==> src/rtl/rsp_tx_pkg.sv <==
// Shared types and constants for the response transmitter.
// Latency: n/a (declarations only).
// Backpressure: n/a.
//
// Contents: FSM state enum, byte count per response, data bits per byte,
// datapath result width. When RSP_TX_PARITY_EN is defined the enum gains
// a PARITY state between DATA and STOP.
package rsp_tx_pkg;

    localparam int NUM_BYTES = 2;   // bytes per response frame
    localparam int DATA_BITS = 8;   // data bits per UART character
    localparam int DST_W     = 14;  // width of the datapath result

    typedef enum logic [2:0] {
        IDLE,
        START,
        DATA,
`ifdef RSP_TX_PARITY_EN
        PARITY,
`endif
        STOP,
        GAP,
        DONE
    } state_t;

endpackage

==> src/rtl/rsp_baud_gen.sv <==
// Bit-period timer: counts BAUD_DIV clocks per UART bit while enabled.
// Latency: bit_tick asserts in the last clock of each bit period.
// Backpressure: none; held at zero whenever en is low.
//
// Ports:
//   clk      - clock, rising edge
//   rst      - synchronous active-high reset
//   en       - count enable from the transmit FSM
//   bit_tick - high in the final clock of every bit period
module rsp_baud_gen #(
    parameter int BAUD_DIV = 2604
) (
    input  logic clk,
    input  logic rst,
    input  logic en,
    output logic bit_tick
);

    localparam int CW = $clog2(BAUD_DIV);

    logic [CW-1:0] cnt;
    logic          cnt_last;

    assign cnt_last = (cnt == CW'(BAUD_DIV - 1));
    assign bit_tick = en && cnt_last;

    // Clearing while disabled guarantees every frame starts on a full bit.
    always_ff @(posedge clk) begin
        if (rst || !en) begin
            cnt <= '0;
        end else if (cnt_last) begin
            cnt <= '0;
        end else begin
            cnt <= cnt + 1'b1;
        end
    end

endmodule

==> src/rtl/rsp_tx.sv <==
// Serialises a 14-bit result as two 8N1 UART bytes: {2'b00,dst[13:8]} then dst[7:0].
// Latency: TX drops for the first start bit one clock after the accepting snd_rsp edge.
// Backpressure: requests arriving while busy (or in the DONE cycle) are dropped, not queued.
//
// Ports:
//   clk     - clock, rising edge
//   rst     - synchronous active-high reset; aborts any frame in flight
//   snd_rsp - send request; only a rising edge while idle is accepted
//   dst     - result to transmit, captured on acceptance
//   TX      - UART line, idles high
//   tx_busy - high from the cycle after acceptance to the end of the last stop bit
//   tx_done - single-cycle pulse after the final stop bit
// Build option: RSP_TX_PARITY_EN adds an even-parity bit before each stop bit.
module rsp_tx
    import rsp_tx_pkg::*;
#(
    parameter int BAUD_DIV = 2604,
    parameter int GAP_BITS = 1
) (
    input  logic             clk,
    input  logic             rst,
    input  logic             snd_rsp,
    input  logic [DST_W-1:0] dst,
    output logic             TX,
    output logic             tx_busy,
    output logic             tx_done
);

    localparam int GAP_W = 4;

    state_t                 state;
    state_t                 state_nxt;
    logic                   snd_q;
    logic                   accept;
    logic [DATA_BITS-1:0]   shreg;
    logic [DATA_BITS-1:0]   byte1;
    logic [DATA_BITS-1:0]   byte0_w;
    logic                   byte_idx;
    logic [2:0]             bit_cnt;
    logic [GAP_W-1:0]       gap_cnt;
    logic                   bit_tick;
    logic                   baud_en;
    logic                   last_bit;
    logic                   last_byte;
    logic                   gap_last;
    logic                   tx_bit;
`ifdef RSP_TX_PARITY_EN
    logic                   par;
`endif

    assign byte0_w   = DATA_BITS'(dst[DST_W-1:DATA_BITS]);
    assign accept    = snd_rsp && !snd_q && (state == IDLE);
    assign last_bit  = (bit_cnt == 3'(DATA_BITS - 1));
    assign last_byte = (byte_idx == 1'(NUM_BYTES - 1));
    assign gap_last  = (gap_cnt == GAP_W'(GAP_BITS - 1));

    // The bit timer runs only while a line bit is being driven.
    assign baud_en = (state != IDLE) && (state != DONE);

    rsp_baud_gen #(
        .BAUD_DIV (BAUD_DIV)
    ) u_baud (
        .clk      (clk),
        .rst      (rst),
        .en       (baud_en),
        .bit_tick (bit_tick)
    );

    always_comb begin
        state_nxt = state;
        tx_bit    = 1'b1;
        case (state)
            IDLE: begin
                if (accept) state_nxt = START;
            end
            START: begin
                tx_bit = 1'b0;
                if (bit_tick) state_nxt = DATA;
            end
            DATA: begin
                tx_bit = shreg[0];
                if (bit_tick && last_bit) begin
`ifdef RSP_TX_PARITY_EN
                    state_nxt = PARITY;
`else
                    state_nxt = STOP;
`endif
                end
            end
`ifdef RSP_TX_PARITY_EN
            PARITY: begin
                tx_bit = par;
                if (bit_tick) state_nxt = STOP;
            end
`endif
            STOP: begin
                if (bit_tick) begin
                    if (last_byte)        state_nxt = DONE;
                    else if (GAP_BITS > 0) state_nxt = GAP;
                    else                   state_nxt = START;
                end
            end
            GAP: begin
                if (bit_tick && gap_last) state_nxt = START;
            end
            DONE: begin
                state_nxt = IDLE;
            end
            default: state_nxt = IDLE;
        endcase
    end

    always_ff @(posedge clk) begin
        if (rst) begin
            state    <= IDLE;
            snd_q    <= 1'b0;
            shreg    <= '0;
            byte1    <= '0;
            byte_idx <= 1'b0;
            bit_cnt  <= '0;
            gap_cnt  <= '0;
`ifdef RSP_TX_PARITY_EN
            par      <= 1'b0;
`endif
        end else begin
            state <= state_nxt;
            // Tracks the line in every state so an edge right after DONE is seen.
            snd_q <= snd_rsp;
            case (state)
                IDLE: begin
                    if (accept) begin
                        shreg    <= byte0_w;
                        byte1    <= dst[DATA_BITS-1:0];
                        byte_idx <= 1'b0;
                        bit_cnt  <= '0;
                        gap_cnt  <= '0;
`ifdef RSP_TX_PARITY_EN
                        par      <= ^byte0_w;
`endif
                    end
                end
                DATA: begin
                    if (bit_tick) begin
                        shreg   <= {1'b0, shreg[DATA_BITS-1:1]};
                        bit_cnt <= bit_cnt + 1'b1;  // 3 bits: wraps 7 -> 0
                    end
                end
                STOP: begin
                    // Second byte is loaded at the end of the first stop bit,
                    // ready for either the gap or an immediate start bit.
                    if (bit_tick && !last_byte) begin
                        shreg    <= byte1;
                        byte_idx <= byte_idx + 1'b1;
`ifdef RSP_TX_PARITY_EN
                        par      <= ^byte1;
`endif
                    end
                end
                GAP: begin
                    if (bit_tick) gap_cnt <= gap_last ? '0 : gap_cnt + 1'b1;
                end
                default: ;
            endcase
        end
    end

    assign TX      = tx_bit;
    assign tx_busy = baud_en;
    assign tx_done = (state == DONE);

endmodule

==> config.mk <==
export PLATFORM = asap7
export DESIGN_NAME = rsp_tx
export DESIGN_NICKNAME = d
export VERILOG_FILES = /design/src/rtl/rsp_tx_pkg.sv /design/src/rtl/rsp_baud_gen.sv /design/src/rtl/rsp_tx.sv
export SDC_FILE = /design/constraint.sdc
export NUM_CORES = 1
export LEC_CHECK = 0
export BUFFER_PORTS_ARGS = -buffer_cell BUFx4_ASAP7_75t_R
export CAP_MARGIN = 10
export CORE_MARGIN = 1
export CORE_UTILIZATION = 56
export CORNER = TC
export DETAILED_ROUTE_END_ITERATION = 10
export HOLD_SLACK_MARGIN = 15.0
export MAX_ROUTING_LAYER = M5
export PLACE_DENSITY = 0.75
export SYNTH_ARGS = -nofsm -noshare
export SYNTH_HDL_FRONTEND = slang
export SYNTH_SLANG_ARGS = --single-unit
export TNS_END_PERCENT = 10
==> constraint.sdc <==
# times in ps, capacitances in fF
create_clock -name clk -period 600 [get_ports clk]
set_input_delay 120 -clock clk [delete_from_list [all_inputs] [get_ports clk]]
set_output_delay 120 -clock clk [all_outputs]
set_load 0.5 [all_outputs]
; ---- Word level (Yosys, flattened, before mapping)
; Cells that the tools add are included.
[word_totals]
reg_bits = 40
latchBits = 0
mem_bits_rw = 0
romBits = 0
in_bits = 17
out_inout_bits = 3
elab_cells = 75
memories = 0
[op_classes]
add_sub_neg = 4
mul = 0
div_mod_pow = 0
n_lt_le_gt_ge = 0
eq_ne = 16
n_shift = 0
n_mux = 22
bitwise = 0
reduce_logical = 25
[ops]
columns = cell, count
row1 = $mux W8, 3
row2 = $pmux W8 S3, 1
row3 = $mux W3, 7
row4 = $ne A2 B2 Y1 const B, 8
row5 = $pmux W3 S5, 1
row6 = $add A12 B1 Y12 const B, 1
row7 = $eq A12 B12 Y1 const B, 1
row8 = $mux W4, 3
row9 = $eq A3 B3 Y1 const B, 3
row10 = $reduce_and A3 Y1, 3
row11 = $pmux W4 S2, 1
row12 = $logic_and A1 B1 Y1, 7
row13 = $eq A3 B2 Y1 const B, 2
row14 = $pmux W3 S2, 1
row15 = $reduce_bool A2 Y1, 3
row16 = $reduce_bool A3 Y1, 2
row17 = $reduce_and A5 Y1, 1
row18 = $add A4 B1 Y4 const B, 1
row19 = $logic_not A4 Y1, 1
row20 = $pmux W1 S2, 2
row21 = $reduce_and A4 Y1, 1
row22 = $add A3 B1 Y3 const B, 1
row23 = $eq A3 B1 Y1 const B, 1
row24 = $logic_not A1 Y1, 3
row25 = other kinds (7), 9

; ---- Depth between registers and ports, before layout
; Gate-level depths: netlist of the first run.
[logic_depth]
word_depth = 6
ltp_mapped = 7
mapped_depth_nobuf = 5

; ---- Cells and area by module
; Synthesis of the first run repeated with hierarchy kept, for this count alone.
[unflattened]
hier_cells = 233
hier_area_um2 = 30.137
[by_module_without_submodules]
columns = mod, n_inst, cells_each, area_per_inst_um2, seq_area_each_um2
row1 = rsp_tx, 1, 171, 22.001, 8.165
row2 = rsp_baud_gen, 1, 62, 8.136, 3.499

; ---- Worst setup path after synthesis of the first run
; Ideal clock, no wire load.
[synth_path]
kind = register to output
start = register state[0]
end = output TX
arrival_ps = 185.5
t_required_ps = 480.0
slack_ps = 294.5
path_stages_with_launch = 6
path_cell_list = DFFHQNx1 -> BUFx3 -> INVx2 -> BUFx2 -> OR3x1 -> AO21x1
[synth_via]
elab_chain_cells = 2
word_cells_on_any_way = 3
cone_classes = eq/ne: 2 / mux: 1
[synth_lines]
columns = item, line
row1 = "start, declared", rsp_tx.sv:31  ; state_t state;
row2 = "start signal, assigned", rsp_tx.sv:126  ; state <= state_nxt;
row3 = $eq A3 B2 Y1 / $eq A3 B1 Y1 (equally long branches), rsp_tx.sv:72  ; case (state)
row4 = $pmux W1 S2 (*), rsp_tx.sv:72
row5 = "end, declared", rsp_tx.sv:24  ; output logic TX,
; Every way passes the cells marked *; elsewhere a longest branch is shown, timed or not.

; ---- Worst setup path after layout of the first run
; Same ends and word-level chain as after synthesis.

==> flow_summary.ini, run 1 <==
[sta]
period_needed_ps = 413
fin_crit_sh = 0.689
max_freq_ghz = 2.42
rsz0062_at_grt = no
fin_setup_tns_ps = 0
final_max_slew_viol_count = 0
slew_headroom = 0.484
report.final.hold_viol_count = 0
tightest_slew_ps = 165
final-setup-viol-count = 0
skew_ps = 6.09

[setup_path]
cp.arrival_ps = 293
cp_top_family = flip-flops
cp_slowest_stage_delay_ps = 95
start_kind = flip-flop
ff2ff_setup_slack_ps = 285
crit_buf_inv = 2
cp_cell_sequence = INVx2, OR3x1, AO21x1, BUFx4
rr_worst_depth = 5
path_depth = 4
worstPathRequired_ps = 480
critPathMaxFanout = 18
crit_slowest_cell = DFFHQNx1
critPathKind = reg -> out
end_kind = output pin

[power]
p_total_uw = 152
intPower_uw = 109
p_sw_uw = 43.6
seq_power_share = 0.569
leakage_nw = 29.5
p_per_area_nw_per_um2 = 4550
power_frac_comb = 0.184
sw_frac_of_total = 0.286
clkPwrFrac = 0.247
ir_drop_mv = 1.00

[finish]
stdcell_count = 306
multiInputGateArea_um2 = 16.7
areaGrowthSynthToFinish_pct = 10.2
stdcell_area_um2 = 33.5
seq_area_um2 = 11.7
final.fill_count = 302
nets = 268
final_core_util = 0.626
diodes = 0
drive_gt1_frac = 0.329

[route]
drc = 0
drt-pass1-iter-count = 3
totalWireLength_um = 512
vias = 2118
drtIter0Drc = 38
wl_per_cell_um = 1.67
drtAntennaViolNets = 0
via_per_inst = 6.92

[worst_hold_path]
hold_class = reg -> reg
min_path_cells = 1

[yosys]
synthTopCellsByArea = DFFHQNx1 (38%), OA211x2 (8.4%), NAND2x1 (8.0%), AO21x1 (5.2%), AND3x1 (4.3%)
yosysWarnings = 1
yosysTopAreaCell = DFFHQNx1
yosysTopAreaCellShare = 0.383
syn-num-nets = 255
synth-seq-cells = 40
synth_cell_types = 31
netlist_area_um2 = 30.4
ys_seq_area_frac = 0.383
netlist_instances = 238
syn-mean-instance-area_um2 = 0.128

[floorplanning]
io_pins = 20
start_util = 0.569
die_x_um = 9.37
die_y_um = 9.37
core_region_area_um2 = 53.5
std_cell_rows = 27
die_area_um2 = 87.9

[clock_tree]
clk_pin_slew_ps = 38
h-tree-depth = 2
clock-sinks = 40
cts_setup_buffers = 0
clockRootBuffer = BUFx2
clk-insertion-delay-late_ps = 56
hold_buffers = 0
cts_tree = done
cts_resized = 0
cts_made_buffers = 5
cts_buffer_depth = 2

[placed_design]
dp_hpwl_um = 362
placed_cells = 298
gp_congestion = 0.539
port_buffers = 19
placed_area_um2 = 33.0

[grt]
grt_pass1_wl_um = 840
grt_pass1_vias = 1916
overflow = 0
grt_max_degree = 28
grt_usage = 0.0968

[run_status]
status = finished clean

[flow_run]
drv_cap = 0
power by group through the flow:
stage                     Sequential [mW]  Combinational (mW)  Clock (mW)
after floorplan                    0.0892              0.0240           0
after global placement             0.0903              0.0277           0
after detailed placement           0.0904              0.0277           0
after CTS                          0.0868              0.0279      0.0380
after global routing               0.0869              0.0294      0.0400
final                              0.0867              0.0281      0.0376
path summary, 6_finish.rpt:
check	start	to
min reg2reg	bit_cnt[2]	bit_cnt[2]
min	bit_cnt[2]	bit_cnt[2]
max reg2reg	u_baud.cnt[6]	shreg[5]
max	state[0]	TX
placed cells by master (no fill, tap or decap), types with 3 or more instances in the layout:
master	count
NAND2x1	28
AND2x2	10
OR3x1	10
AO21x1	18
NOR2x1	8
INVx3	3
OR2x2	6
AND3x1	15
OAI21x1	4
OA211x2	22
OA21x2	5
AND4x1	12
BUFx4	19
INVx1	21
DFFHQNx1	40
XNOR2x2	5
BUFx2	5
cell families (layout without fill, tap and decap cells):
kind of cell              after synthesis  count (layout)  share of synthesized area
DFF                                    40              40                      0.383
buffers and inverters                  36              50                     0.0670
and+or+nand+nor                        94              94                      0.283
xor gates and xnor gates                8               8                     0.0426
AOI/OAI and AO/OA                      60              60                      0.224
sequential cells by signal, indices dropped and copies added (netlist names):
register / count
bit_cnt: 3
byte1: 8
byte_idx: 1
gap_cnt: 4
shreg: 8
snd_q: 1
state: 3
u_baud.cnt: 12
per-layer routing:
| layer | vias up | global-route usage | routed length (um) |
|---|---|---|---|
| M7 | - | - | 0 |
| M6 | 0 | - | 0 |
| M5 | 0 | 0.0235 | 16 |
| M4 | 20 | 0.0225 | 41 |
| M3 | 97 | 0.134 | 233 |
| M2 | 1147 | 0.184 | 220 |
| M1 | 854 | - | - |
metrics by stage:
step	hold WS, ps	setup slack, ps
after detailed placement	56.7	232
final	55.9	187
after global placement	56.4	233
after global routing	57.9	175
after CTS	56.4	188
after floorplan	54.5	294
cells in the mapped netlist:
master / instances
INVx1: 21
NAND2x1: 28
AO32x1: 2
AO21x1: 18
OR2x2: 6
XNOR2x2: 5
DFFHQNx1: 40
OA21x2: 5
OA211x2: 22
NAND3x1: 1
AOI22x1: 1
BUFx2: 9
AND2x4: 1
NOR2x1: 8
OR5x1: 2
OAI21x1: 4
AND2x2: 10
AO31x2: 2
AOI211x1: 1
AO221x1: 1
AOI21x1: 2
AND5x1: 1
XOR2x2: 2
XNOR2x1: 1
AOI221x1: 1
AND3x1: 15
AND4x1: 12
OR3x1: 10
INVx2: 2
BUFx3: 4
AO21x2: 1
cell type report:
class	instances	area share
Clock buffer	5	0.0109
Clock inverter	3	0.00652
Inverter	23	0.0309
Multi-Input combinational cell	162	0.499
Sequential cell	40	0.348
Tap cell	54	0.0470
Timing Repair Buffer	19	0.0578
(Power assumes the default switching activity.)
==> run 2: changes to the inputs <==
==> constraint.sdc (replaced) <==
# times in ps, capacitances in fF
create_clock -name clk -period 430 [get_ports clk]
set_input_delay 86 -clock clk [delete_from_list [all_inputs] [get_ports clk]]
set_output_delay 86 -clock clk [all_outputs]
set_load 0.5 [all_outputs]
==> run 2 against run 1 <==
Compared with the run above: clock power increased by 45%; critical path depth unchanged; final area grew 0.39%; cell count grew 0.33%; count of clock-buffer cells in the layout grew 3; combinational power up 38%; via count is 1.9% lower; hold slack lost 2.5 ps; critical path type unchanged.
==> flow_summary.ini, run 2 (synthesis gave the netlist of run 1 again) <==
[finish]
top_register = u_baud.cnt
drive_gt1_frac = 0.332
areaGrowthSynthToFinish_pct = 10.6
final_core_util = 0.629
largest_reg_flops = 12
layout_common_cells = DFFHQNx1 (40), NAND2x1 (28), OA211x2 (22)
largestRegisters = u_baud.cnt (12), byte1 (8), shreg (8)
nets = 269
diodes = 0
stdcell_count = 307
final_common_cell = DFFHQNx1

[floorplanning]
die_area_um2 = 87.9
start_util = 0.569
core_region_area_um2 = 53.5
io_pins = 20
std_cell_rows = 27
die_x_um = 9.37
die_y_um = 9.37

[sta]
period_needed_ps = 375
rsz0062_at_grt = no
slew_headroom = 0.633
fin_crit_sh = 0.871
skew_ps = 6.22
tightest_slew_ps = 117
final-setup-viol-count = 0
max_freq_ghz = 2.67
report.final.hold_viol_count = 0
fin_setup_tns_ps = 0
final_max_slew_viol_count = 0

[setup_path]
r2r_end = shreg[2]
worstPathRequired_ps = 344
end_kind = output pin
start_kind = flip-flop
cp.arrival_ps = 289
reg2reg_from = u_baud.cnt[6]
ff2ff_setup_slack_ps = 123
critPathKind = reg -> out
critPathMaxFanout = 18
rr_worst_depth = 5

[placed_design]
dp_hpwl_um = 358
placed_cells = 299
gp_congestion = 0.543
port_buffers = 19

[clock_tree]
clockRootBuffer = BUFx2
clk-insertion-delay-late_ps = 54
clock-sinks = 40
clk_pin_slew_ps = 38
cts_made_buffers = 5
cts_buffer_depth = 2
h-tree-depth = 2
cts_resized = 0
cts_setup_buffers = 0
cts_tree = done
hold_buffers = 0

[worst_hold_path]
hold_class = in -> reg
holdPathEnd = shreg[6]
min_path_cells = 2
worstHoldStart = rst

[run_status]
status = finished clean

[route]
drtAntennaViolNets = 0
drt-pass1-iter-count = 4
drtIter0Drc = 46
drc = 0
wl_per_cell_um = 1.59
vias = 2077
via_per_inst = 6.77
totalWireLength_um = 489

[grt]
grt_max_degree = 27
overflow = 0
grt_use_m2 = 0.179
grt_use_m3 = 0.132
busiest_layer = M2
grt_usage = 0.0945
grt_pass1_wl_um = 819
grt_pass1_vias = 1916
grt_util_m4 = 0.0225

[power]
p_per_area_nw_per_um2 = 6380
leakage_nw = 29.7
ir_drop_mv = 1.47

[flow_run]
drv_cap = 0
-- run 2: critical path, cell delays in order, from the launching register on --
cell and delay (ps):
DFFHQNx1 95, INVx2 53, OR3x1 40, AO21x1 21, BUFx4 25
-- run 2: how the worst max path moves through the flow --
stage / from / endpoint / cells past startpoint
floorplan: u_baud.cnt[6] / shreg[7] / 7
global route: state[0] / TX / 4
finish: state[0] / TX / 4
detailed placement: state[0] / TX / 4
CTS: state[0] / TX / 4
global placement: state[0] / TX / 4
-- run 2: area by class of cell --
cell class,instances,area [um^2]
clock buffer,8,0.627
fill,307,19.9
inverter,23,1.04
multi-input combinational,162,16.7
sequential,40,11.7
tap,54,1.57
timing repair buffer,20,2.03
-- run 2: where the power goes --
part / switching, mW / leakage [nW] / internal (mW)
clock: 0.0341 / 0.614 / 0.0206
combinational: 0.0185 / 20.2 / 0.0204
sequential: 0.00434 / 8.87 / 0.117
-- run 2: through the flow --
step           setup WS, ps  hold WS (ps)  power, mW  cell area (um^2)
2_1_floorplan           154          54.5      0.158              30.4
3_3_place_gp            122          57.7      0.165              33.0
5_1_grt                43.6          50.1      0.221              33.7
4_1_cts                54.6          50.8      0.216              33.7
3_5_place_dp            120          57.1      0.165              33.0
6_report               55.5          53.3      0.215              33.7
-- run 2: per-layer routing --
layer  vias up  wire length, um
M2        1099              211
M5           0               13
M1         857                -
M6           0                0
M3         101              223
M7           -                0
M4          20               40
==> run 3: changes to the inputs <==
--- a/config.mk
+++ b/config.mk
@@ -14,6 +14,7 @@
 export HOLD_SLACK_MARGIN = 15.0
 export MAX_ROUTING_LAYER = M5
 export PLACE_DENSITY = 0.75
+export RECOVER_POWER = 50
 export SYNTH_ARGS = -nofsm -noshare
 export SYNTH_HDL_FRONTEND = slang
 export SYNTH_SLANG_ARGS = --single-unit
==> run 3 against run 2 <==
Compared with the run above: routed wire length is the same; non-clock buffer count is the same; largest cell class unchanged; first-iteration DRC count is the same; clock skew is the same; clock power is essentially flat.
==> flow_summary.ini, run 3 (synthesis gave the netlist of run 1 again) <==
[route]
drtIter0Drc = 46
via_per_inst = 6.77
totalWireLength_um = 489
drtAntennaViolNets = 0
wl_per_cell_um = 1.59
vias = 2079
drc = 0
drt-pass1-iter-count = 4

[power]
p_total_uw = 215
leakage_nw = 29.6
ir_drop_mv = 1.48
p_per_area_nw_per_um2 = 6380

[sta]
final_max_slew_viol_count = 0
max_freq_ghz = 2.67
slew_headroom = 0.633
hold_ws_ps = 53.5
report.final.hold_viol_count = 0
fin_crit_sh = 0.871
layout_setup_ws_ps = 55.5
final-setup-viol-count = 0
rsz0062_at_grt = no
period_needed_ps = 375
skew_ps = 6.22
tightest_slew_ps = 117
fin_setup_tns_ps = 0

[clock_tree]
clockRootBuffer = BUFx2
clk_pin_slew_ps = 38
cts_made_buffers = 5
clk-insertion-delay-late_ps = 54
cts_setup_buffers = 0
h-tree-depth = 2
hold_buffers = 0
cts_buffer_depth = 2
cts_resized = 0
clock-sinks = 40
cts_tree = done

[grt]
grt_max_degree = 27
overflow = 0
grt_pass1_vias = 1916
grt_pass1_wl_um = 819
grt_usage = 0.0945

[floorplanning]
io_pins = 20
start_util = 0.569
die_area_um2 = 87.9
die_x_um = 9.37
core_region_area_um2 = 53.5
std_cell_rows = 27
die_y_um = 9.37

[flow_run]
drv_cap = 0

[finish]
areaGrowthSynthToFinish_pct = 10.5
diodes = 0
final_common_cell = DFFHQNx1
top_register = u_baud.cnt
nets = 269
final.fill_count = 306
final_core_util = 0.629
layout_common_cells = DFFHQNx1 (40), NAND2x1 (28), OA211x2 (22)
largest_reg_flops = 12
seq_area_um2 = 11.7
stdcell_area_um2 = 33.7
drive_gt1_frac = 0.332
largestRegisters = u_baud.cnt (12), byte1 (8), shreg (8)
multiInputGateArea_um2 = 16.7
stdcell_count = 307

[placed_design]
dp_hpwl_um = 358
placed_area_um2 = 33.0
placed_cells = 299
dp_slack_ps = 120
port_buffers = 19
gp_congestion = 0.543

[setup_path]
critPathMaxFanout = 18
cp_slowest_stage_delay_ps = 95
worstPathRequired_ps = 344
cp_top_family = flip-flops
crit_slowest_cell = DFFHQNx1
end_kind = output pin
cp_cell_sequence = INVx2, OR3x1, AO21x1, BUFx4
critPathKind = reg -> out
cp.arrival_ps = 289
start_kind = flip-flop
crit_buf_inv = 2

[worst_hold_path]
hold_class = in -> reg

[run_status]
status = finished clean
[run 3: cell count changes in the layout (fill, tap and decap cells not counted)]
cell	delta
BUFx3	-1
BUFx2	+1
[run 3: power by group]
part / switching (mW) / leakage, nW / internal, mW
Sequential: 0.00434 / 8.87 / 0.117
Clock: 0.0341 / 0.614 / 0.0206
Combinational: 0.0185 / 20.2 / 0.0204
Total: 0.0569 / 29.6 / 0.158
[run 3: metal layers]
metal  vias to the layer above  track usage  wire, um
M7                           -            -         0
M6                           0            -         0
M5                           0       0.0211        13
M4                          20       0.0225        40
M3                         101        0.132       224
M2                        1101        0.179       211
M1                         857            -         -
[run 3: worst paths after layout]
path                                     from    endpoint  slack, ps  depth (start not counted)
worst min register to register     bit_cnt[2]  bit_cnt[2]         58                          1
worst max-delay path                 state[0]          TX         55                          4
worst max register to register  u_baud.cnt[6]    shreg[2]        123                          5
worst min-delay path                      rst    shreg[6]         53                          2
[run 3: area by class of cell]
type | count | share of cell area
clock buffers | 8 | 0.0186
inverters | 23 | 0.0308
multi-input cells | 162 | 0.497
flip-flops and latches | 40 | 0.347
well taps | 54 | 0.0468
repair buffers | 20 | 0.0598
